===== src/rtl/benes_route_sequencer_pkg.sv =====
// Shared sizing, switch-configuration word type and sequencer states for the
// Benes route sequencer.
package benes_route_sequencer_pkg;

    localparam int unsigned PORT_NUM    = 32;
    localparam int unsigned SWITCH_NUM  = PORT_NUM / 2;
    localparam int unsigned STAGE_NUM   = 2 * $clog2(PORT_NUM) - 1;
    localparam int unsigned CFG_DEPTH   = 16;
    localparam int unsigned ADDR_W      = $clog2(CFG_DEPTH);
    localparam int unsigned LEN_W       = 8;
    localparam int unsigned NET_LATENCY = 8;
    localparam int unsigned OUT_LAT     = NET_LATENCY + 2;

    function automatic int unsigned cfg_w(input int unsigned port_num);
        return (2 * $clog2(port_num) - 1) * (port_num / 2);
    endfunction

    localparam int unsigned CFG_W = cfg_w(PORT_NUM);

    typedef logic [0:STAGE_NUM-1][0:SWITCH_NUM-1] sw_cfg_t;

    typedef enum logic [1:0] {
        IDLE,
        ISSUE,
        DRAIN,
        DONE
    } seq_state_e;

endpackage


===== src/rtl/benes_route_sequencer_cfg_table.sv =====
// Dual-word switch configuration table: one write port selecting the word,
// one registered read port returning both words of an entry.
module benes_cfg_table
    import benes_route_sequencer_pkg::*;
(
    input  logic              CLK,
    input  logic              RST,
    input  logic              I_WE,
    input  logic              I_SEL,
    input  logic [ADDR_W-1:0] I_WADDR,
    input  sw_cfg_t           I_WDATA,
    input  logic              I_RE,
    input  logic [ADDR_W-1:0] I_RADDR,
    output sw_cfg_t           O_MODULE_WORD,
    output sw_cfg_t           O_SLOT_WORD
);

    sw_cfg_t module_mem [CFG_DEPTH];
    sw_cfg_t slot_mem   [CFG_DEPTH];

    always_ff @(posedge CLK) begin
        if (I_WE) begin
            if (!I_SEL) begin
                module_mem[I_WADDR] <= I_WDATA;
            end else begin
                slot_mem[I_WADDR] <= I_WDATA;
            end
        end
    end

    // Read words only advance on a read, so the switch settings hold across stalls.
    always_ff @(posedge CLK or posedge RST) begin
        if (RST) begin
            O_MODULE_WORD <= '0;
            O_SLOT_WORD   <= '0;
        end else if (I_RE) begin
            O_MODULE_WORD <= module_mem[I_RADDR];
            O_SLOT_WORD   <= slot_mem[I_RADDR];
        end
    end

endmodule


===== src/rtl/benes_route_sequencer.sv =====
// Plays consecutive pre-computed switch configurations onto the dual Benes
// interconnect and tracks results through the fabric latency.
module benes_route_sequencer
    import benes_route_sequencer_pkg::*;
(
    input  logic                                  CLK,
    input  logic                                  RST,
    input  logic                                  I_CFG_WE,
    input  logic                                  I_CFG_SEL,
    input  logic [ADDR_W-1:0]                     I_CFG_ADDR,
    input  logic [0:STAGE_NUM-1][0:SWITCH_NUM-1]  I_CFG_DATA,
    input  logic                                  I_CMD_VALID,
    output logic                                  O_CMD_READY,
    input  logic [ADDR_W-1:0]                     I_CMD_BASE,
    input  logic [LEN_W-1:0]                      I_CMD_LEN,
    input  logic                                  I_STALL,
    output logic [0:STAGE_NUM-1][0:SWITCH_NUM-1]  O_MODULE_SELECT,
    output logic [0:STAGE_NUM-1][0:SWITCH_NUM-1]  O_SLOT_SELECT,
    output logic                                  O_ISSUE_VALID,
    output logic [ADDR_W-1:0]                     O_ISSUE_IDX,
    output logic                                  O_RESULT_VALID,
    output logic                                  O_BUSY,
    output logic                                  O_DONE
);

    seq_state_e          state_q, state_d;
    logic [ADDR_W-1:0]   ptr_q;
    logic [ADDR_W-1:0]   issue_idx_q;
    logic [LEN_W-1:0]    remain_q;
    logic                issue_valid_q;
    logic [OUT_LAT-1:0]  valid_sr_q;
    logic                cmd_accept;
    logic                issue_fire;
    logic                pipe_empty;

    benes_cfg_table u_cfg_table (
        .CLK           (CLK),
        .RST           (RST),
        .I_WE          (I_CFG_WE),
        .I_SEL         (I_CFG_SEL),
        .I_WADDR       (I_CFG_ADDR),
        .I_WDATA       (I_CFG_DATA),
        .I_RE          (issue_fire),
        .I_RADDR       (ptr_q),
        .O_MODULE_WORD (O_MODULE_SELECT),
        .O_SLOT_WORD   (O_SLOT_SELECT)
    );

    assign issue_fire = (state_q == ISSUE) && !I_STALL;
    // Empty once the last result is in the final tap: DONE follows that cycle.
    assign pipe_empty = !issue_valid_q && (valid_sr_q[OUT_LAT-2:0] == '0);

    always_comb begin
        state_d    = state_q;
        cmd_accept = 1'b0;
        unique case (state_q)
            IDLE: begin
                if (I_CMD_VALID) begin
                    cmd_accept = 1'b1;
                    state_d    = (I_CMD_LEN == '0) ? DONE : ISSUE;
                end
            end
            ISSUE: begin
                if (issue_fire && (remain_q == LEN_W'(1))) begin
                    state_d = DRAIN;
                end
            end
            DRAIN: begin
                if (pipe_empty) begin
                    state_d = DONE;
                end
            end
            DONE:    state_d = IDLE;
            default: state_d = IDLE;
        endcase
    end

    always_ff @(posedge CLK or posedge RST) begin
        if (RST) begin
            state_q       <= IDLE;
            ptr_q         <= '0;
            remain_q      <= '0;
            issue_valid_q <= 1'b0;
            issue_idx_q   <= '0;
            valid_sr_q    <= '0;
        end else begin
            state_q       <= state_d;
            issue_valid_q <= issue_fire;
            valid_sr_q    <= {valid_sr_q[OUT_LAT-2:0], issue_valid_q};
            if (cmd_accept) begin
                ptr_q    <= I_CMD_BASE;
                remain_q <= I_CMD_LEN;
            end else if (issue_fire) begin
                ptr_q       <= ptr_q + 1'b1;
                remain_q    <= remain_q - 1'b1;
                issue_idx_q <= ptr_q;
            end
        end
    end

    assign O_CMD_READY    = (state_q == IDLE);
    assign O_BUSY         = (state_q != IDLE);
    assign O_DONE         = (state_q == DONE);
    assign O_ISSUE_VALID  = issue_valid_q;
    assign O_ISSUE_IDX    = issue_idx_q;
    assign O_RESULT_VALID = valid_sr_q[OUT_LAT-1];

endmodule


===== config.mk =====
export PLATFORM = ihp-sg13g2
export DESIGN_NAME = benes_route_sequencer
export DESIGN_NICKNAME = d
export VERILOG_FILES = /design/src/rtl/benes_route_sequencer_pkg.sv /design/src/rtl/benes_route_sequencer_cfg_table.sv /design/src/rtl/benes_route_sequencer.sv
export SDC_FILE = /design/constraint.sdc
export NUM_CORES = 2
export LEC_CHECK = 0
export ABC_CLOCK_PERIOD_IN_PS = 9810
export BUFFER_PORTS_ARGS = -buffer_cell sg13g2_buf_2
export CAP_MARGIN = 40
export CORE_UTILIZATION = 55
export CTS_BUF_LIST = sg13g2_buf_16
export CTS_CLUSTER_SIZE = 4
export DETAILED_ROUTE_END_ITERATION = 12
export PLACE_DENSITY = 0.75
export SLEW_MARGIN = 40
export SYNTH_ARGS = -nofsm -noshare
export SYNTH_HDL_FRONTEND = slang
export SYNTH_HIERARCHICAL = 1
export SYNTH_MEMORY_MAX_BITS = 65536
export SYNTH_SLANG_ARGS = --single-unit

===== constraint.sdc =====
create_clock -name CLK -period 9.81 [get_ports CLK]
set_clock_uncertainty 0.2 [all_clocks]
set_input_delay 1.962 -clock CLK [delete_from_list [all_inputs] [get_ports CLK]]
set_output_delay 1.962 -clock CLK [all_outputs]
set_load 0.005 [all_outputs]

[After elaboration in Yosys (flattened, before gate mapping)]
Memory sizes are Yosys's and may differ from the RTL's. A register that Yosys moved wholly into a read port is not among the register bits.
Cells that the tools add are included.
W data, S select, Z words.
Word-level totals
  register bits after elaboration: 29
  bits in writable memories: 4608
  input bits: 166
  output and inout bits: 297
  word-level logic and storage cells: 47
  memories: 2
Memory list
  u_cfg_table.module_mem: words 16, width 144, read ports 1, clocked after Yosys merged registers in 1, write ports 1, line benes_route_sequencer_cfg_table.sv:18  | sw_cfg_t module_mem [CFG_DEPTH];
  u_cfg_table.slot_mem: words 16, width 144, read ports 1, clocked after Yosys merged registers in 1, write ports 1, line benes_route_sequencer_cfg_table.sv:19  | sw_cfg_t slot_mem [CFG_DEPTH];
Operators by class
  add/sub/neg operators: 2
  equal/unequal tests: 7
  muxes and demuxes: 17
  bitwise operators: 1
  reduce and logical (&&, ||, !) cells: 12
Operator list (count)
  $mux W8: 2
  $logic_not A9 Y1: 1
  $eq A8 B1 Y1 const B: 1
  $logic_not A8 Y1: 1
  $mux W1: 8
  $mux W2: 4
  $mux W4: 2
  $pmux W2 S4: 1
  $sub A8 B1 Y8 const B: 1
  $add A4 B1 Y4 const B: 1
  $eq A2 B2 Y1 const B: 2
  $ne A2 B2 Y1 const B: 2
  $reduce_bool A2 Y1: 2
  $logic_and A1 B1 Y1: 3
  $reduce_and A3 Y1: 1
  $eq A2 B1 Y1 const B: 1
  $logic_not A1 Y1: 2
  $logic_not A2 Y1: 1
  $ne A2 B1 Y1 const B: 1
  $reduce_and A2 Y1: 1
  $not A1 Y1: 1

[Logic depth before layout (Yosys ltp)]
  depth after elaboration: 5
  gate-level depth with buffers: 12
  depth with buffers taken out: 6

[Modules after synthesis]
Netlist, hierarchy kept.
Modules (own cells, without submodules)
  benes_cfg_table: times used 1, cells an instance 14666, area each 414999.4 um2, seq. area each 239849.2 um2
  benes_route_sequencer: times used 1, cells an instance 128, area each 2427.4 um2, seq. area each 1420.7 um2

[Worst setup path before layout]
OpenSTA, ideal clock, no wires.
  path type: input to register
  start point: in I_STALL
  end point: reg u_cfg_table/O_MODULE_WORD[21] (netlist name), read port of u_cfg_table.module_mem
  setup time: 0.119 ns
  arrival: 2.948 ns
  required time: 9.491 ns
  setup slack: 6.543 ns
  stages on the path: 12
  buffers on the path: 7
  cell sequence: buf_4 > nor2_1 > buf_4 > buf_2 > buf_8 > nor2b_1 > buf_2 > and2_1 > buf_4 > buf_8 > nand2_1 > nand3_1
On the way
  word-level cells in the longest chain between the ends: 2
RTL lines
  start: declaration: line benes_route_sequencer.sv:16  | input logic I_STALL,
  $logic_not A1 Y1: line benes_route_sequencer.sv:49  | assign issue_fire = (state_q == ISSUE) && !I_STALL;
  $logic_and A1 B1 Y1: line benes_route_sequencer.sv:49
  named net issue_fire: line benes_route_sequencer.sv:33  | logic issue_fire;
  end: declaration: line benes_route_sequencer_cfg_table.sv:14  | output sw_cfg_t O_MODULE_WORD,
The timed path passes the listed nets, and every way through them passes these cells.
A chain may end at the register's enable or synchronous reset.

[Worst setup path after layout]
  start point: in I_STALL
  end point: reg u_cfg_table/O_SLOT_WORD[104] (netlist name), read port of u_cfg_table.slot_mem
On the way
  word-level cells in the longest chain between the ends: 2
RTL lines
  $logic_not A1 Y1: line benes_route_sequencer.sv:49
  $logic_and A1 B1 Y1: line benes_route_sequencer.sv:49
  end: declaration: line benes_route_sequencer_cfg_table.sv:15  | output sw_cfg_t O_SLOT_WORD
Every way passes these cells.

==> results.py <==
metrics = {
    "outcome": {
        "status": "complete, but fails checks",
        "violations": "fanout limit",
    },
    "clocking": {
        "clockRootBuffer": "buf_16",
        "cts_tree": "built",
        "clock_latency_ns": 0.60,
        "cts_buffers": 1557,
        "cts.sinks": 4925,
        "cts.path.max_buffers": 5,
        "path_clk_slew_ns": 0.02,
        "cts-htree-levels": 8,
        "cts_setup_buffers": 0,
    },
    "worst_setup_path": {
        "crit_path_max_incr_delay_ns": 0.65,
        "reg2reg_depth": 11,
        "reg2reg_from": "ptr_q[1]$_DFFE_PP0P_",
        "crit_buf_inv": 5,
        "r2r_slack_ns": 5.66,
        "cp_cell_sequence": "buf_2 > nor2_1 > buf_2 > buf_1 > nand2b_1 > nor2_1 > buf_4 > buf_1 > a22oi_1 > nand3_1",
        "start_kind": "primary input",
        "end_kind": "register",
        "required_ns": 10.06,
        "crit_cells": 10,
        "critPathSlowestCell": "nor2_1",
        "crit_family": "simple AND/OR/NAND/NOR gates",
        "r2r_end": "u_cfg_table/O_MODULE_WORD[123]$_DFFE_PP0P_",
        "cp_data_arrival_time_ns": 5.20,
        "critPathCapture": "u_cfg_table/O_SLOT_WORD[104]$_DFFE_PP0P_",
        "setup.worst_path.start": "I_STALL",
        "cp_max_fo": 8,
        "crit_type": "primary input to register",
    },
    "logic_synthesis": {
        "synth.area.mux_share_pct": 31.9,
        "syn_area_um2": 417000,
        "ys_seq_elements": 4925,
        "synth.avg_cell_area_um2": 28.2,
        "synth_top_cell_by_area": "dfrbpq_1",
        "synth_top_area_share_pct": 57.8,
        "synthSimpleGateAreaFrac_pct": 1.69,
        "synth_seq_area_share_pct": 57.8,
        "synthCells": 14794,
        "ys_warn_count": 4,
        "synth-compound-area-share_pct": 2.22,
        "synth.distinct_cells": 36,
        "synth_comb_area_leader": "multiplexers",
        "synth-xor-area-share_pct": 0.00348,
        "synthTopCellsByArea": "dfrbpq_1 (58%), mux2_1 (25%), mux4_1 (7.1%)",
    },
    "power_and_ir_drop": {
        "p_clk_share_pct": 40.2,
        "power_mw": 80.3,
        "ir_drop_v": 0.00486,
        "leakagePower_nw": 19900,
        "internal-power_mw": 63.9,
        "comb_power_share_pct": 16.6,
        "p_sw_mw": 16.3,
        "p_per_area_nw_per_um2": 155,
        "seqPwrFrac_pct": 43.2,
        "p_sw_share_pct": 20.3,
    },
    "global_routing": {
        "grt_overflow": 0,
        "grt_pass1_wl_mm": 1310,
        "grt_max_degree": 17,
        "grt_use_total_pct": 14.1,
        "first_global_vias": 148033,
        "antenna_found_initial": 24,
    },
    "detailed_routing": {
        "avgViaCountPerCell": 6.27,
        "drt_iter0_drc": 6988,
        "first_pass_iters": 5,
        "ant_nets": 0,
        "route.detailed.drc": 0,
        "drt-total-wl_mm": 930,
        "routedWlPerCell_um": 42.3,
        "vias": 137767,
    },
    "place": {
        "numPortBuffers": 462,
        "dp_hpwl_mm": 674,
        "place.gp.congestion": 0.473,
        "placedCellCount": 20349,
        "placed_area_um2": 444000,
    },
    "timing": {
        "rsz0062_at_grt": "no",
        "tns_ns": 0,
        "tightest_slew_ns": 1.18,
        "maxSlewHeadroom_pct": 53.0,
        "fmax_mhz": 202,
        "finalCritPeriodShare_pct": 50.5,
        "hold_viol_final": 0,
        "hold_ws_ns": 0.00445,
        "finalSetupViolCount": 0,
        "drv_fanout": 5,
        "finalMaxSlewViolations": 0,
        "min_period_ns": 4.95,
    },
    "layout": {
        "instances_no_fill": 21967,
        "drive_gt1_share_pct": 9.64,
        "layout.nets": 22075,
        "syn_to_final_growth_pct": 23.9,
        "fillCellCount": 29906,
        "stdcell_area_um2": 517000,
    },
    "floorplan": {
        "floorplan.initialDensity_pct": 55.1,
        "die-area_um2": 821000,
        "die_w_um": 906,
        "io_pins": 463,
        "rows": 230,
        "die_h_um": 906,
        "well_tap_count": 0,
        "core-area_um2": 757000,
    },
    "min_path": {
        "hold_path_class": "register to register",
    },
    "job": {
        "cap_violations": 0,
    },
}
registers in the layout (all words and copies together), names as in the netlist:
signal                     flops
u_cfg_table/O_SLOT_WORD      144
state_q                        2
O_ISSUE_IDX                    4
remain_q                       8
u_cfg_table/module_mem      2304
valid_sr_q                    10
O_ISSUE_VALID                  1
u_cfg_table/O_MODULE_WORD    144
ptr_q                          4
u_cfg_table/slot_mem        2304
synthesized netlist by cell type, drive strengths merged:
master and number:
mux4 775, dfrbpq 4925, or3 10, a22oi 325
nor3 4, a21oi 201, and3 2, a221oi 83
nand2 61, nand3b 4, o21ai 299, inv 11
nand3 42, tiehi 1, nor2 237, dlygate4sd2 10
nand4 3, and2 67, mux2 5711, nor2b 202
or2 6, buf 1661, or4 33, xnor2 1
nand2b 103, nor4 17
final cells by class:
type	count	area (um2)	share of cell area (%)
Sequential cell	4925	241000	46.7
Clock inverter	2	12.7	0.00246
Antenna cell	10	54.4	0.0105
Clock buffer	1605	72800	14.1
Multi-Input combinational cell	8186	149000	28.9
Inverter	11	59.9	0.0116
Tie cell	4608	33400	6.47
Timing Repair Buffer	2620	19900	3.86
logic make-up after synthesis:
group	count (synthesis)
other	1
buffers and inverters	1682
xor gates and xnor gates	1
and+or+nand+nor	791
muxes	6486
AOI/OAI and AO/OA	908
DFF	4925
power by group through the flow:
| stage | combinational [mW] | clock (mW) | sequential (mW) |
|---|---|---|---|
| final | 13.3 | 32.3 | 34.7 |
| after detailed placement | 13.1 | 0 | 34.8 |
| after global routing | 14.1 | 33.1 | 35.0 |
| after CTS | 13.2 | 32.2 | 34.7 |
| after floorplan | 10.4 | 0 | 33.9 |
| after global placement | 13.0 | 0 | 34.8 |
per-stage QoR:
step | utilization, % | worst slack [ns]
3_5_place_dp | 58.7 | 4.24
3_3_place_gp | 58.7 | 4.19
4_1_cts | 68.3 | 4.96
2_1_floorplan | - | 2.58
6_report | 68.3 | 4.86
5_1_grt | 68.3 | 4.81
layout by cell type (no fill, tap or decap), drive strengths merged:
| master | Yosys | routed |
|---|---|---|
| antennanp | 0 | 10 |
| nand4 | 3 | 3 |
| nand2 | 61 | 61 |
| xnor2 | 1 | 1 |
| o21ai | 299 | 299 |
| a22oi | 325 | 325 |
| dlygate4sd3 | 0 | 1 |
| nand3 | 42 | 42 |
| a21oi | 201 | 201 |
| or4 | 33 | 33 |
| tiehi | 1 | 4608 |
| inv | 11 | 13 |
| nand3b | 4 | 4 |
| or2 | 6 | 6 |
| mux2 | 5711 | 5711 |
| and3 | 2 | 2 |
| nor2b | 202 | 202 |
| and2 | 67 | 67 |
| mux4 | 775 | 775 |
| buf | 1661 | 4224 |
| a221oi | 83 | 83 |
| nand2b | 103 | 103 |
| nor2 | 237 | 237 |
| or3 | 10 | 10 |
| nor4 | 17 | 17 |
| nor3 | 4 | 4 |
| dfrbpq | 4925 | 4925 |
worst min path at each step:
| stage | startpoint | endpoint | slack (ns) | cells past startpoint |
|---|---|---|---|---|
| 2_1_floorplan | valid_sr_q[2]$_DFF_PP0_ | valid_sr_q[3]$_DFF_PP0_ | -0.009 | 0 |
| 4_1_cts | valid_sr_q[3]$_DFF_PP0_ | valid_sr_q[4]$_DFF_PP0_ | 0.005 | 0 |
| 6_report | valid_sr_q[3]$_DFF_PP0_ | valid_sr_q[4]$_DFF_PP0_ | 0.004 | 0 |
| 3_3_place_gp | valid_sr_q[5]$_DFF_PP0_ | valid_sr_q[6]$_DFF_PP0_ | -0.005 | 0 |
| 3_5_place_dp | valid_sr_q[6]$_DFF_PP0_ | valid_sr_q[7]$_DFF_PP0_ | -0.001 | 0 |
| 5_1_grt | valid_sr_q[3]$_DFF_PP0_ | valid_sr_q[4]$_DFF_PP0_ | 0.006 | 0 |
worst register-to-register path, stage by stage (launching register included):
cell and delay (ns):
dfrbpq_1 0.41, buf_2 0.39, buf_1 0.53, buf_1 0.39, buf_1 0.41, buf_1 0.34
buf_1 0.27, buf_1 0.26, buf_1 0.32, mux4_1 0.35, a22oi_1 0.10, o21ai_1 0.06
per-layer routing:
| layer | track usage, % | wire length [um] |
|---|---|---|
| Metal5 | 0.0462 | 1110 |
| Metal4 | 0.363 | 22900 |
| Metal3 | 24.4 | 434000 |
| Metal2 | 32.3 | 471000 |
timing repair:
item	4_1_cts	5_1_grt
resized for setup	0	0
endpoints found under the setup margin	0	0
endpoints found under the hold margin	1	0
hold buffers	1	0
No activity file was read; power rests on OpenSTA's default activity.
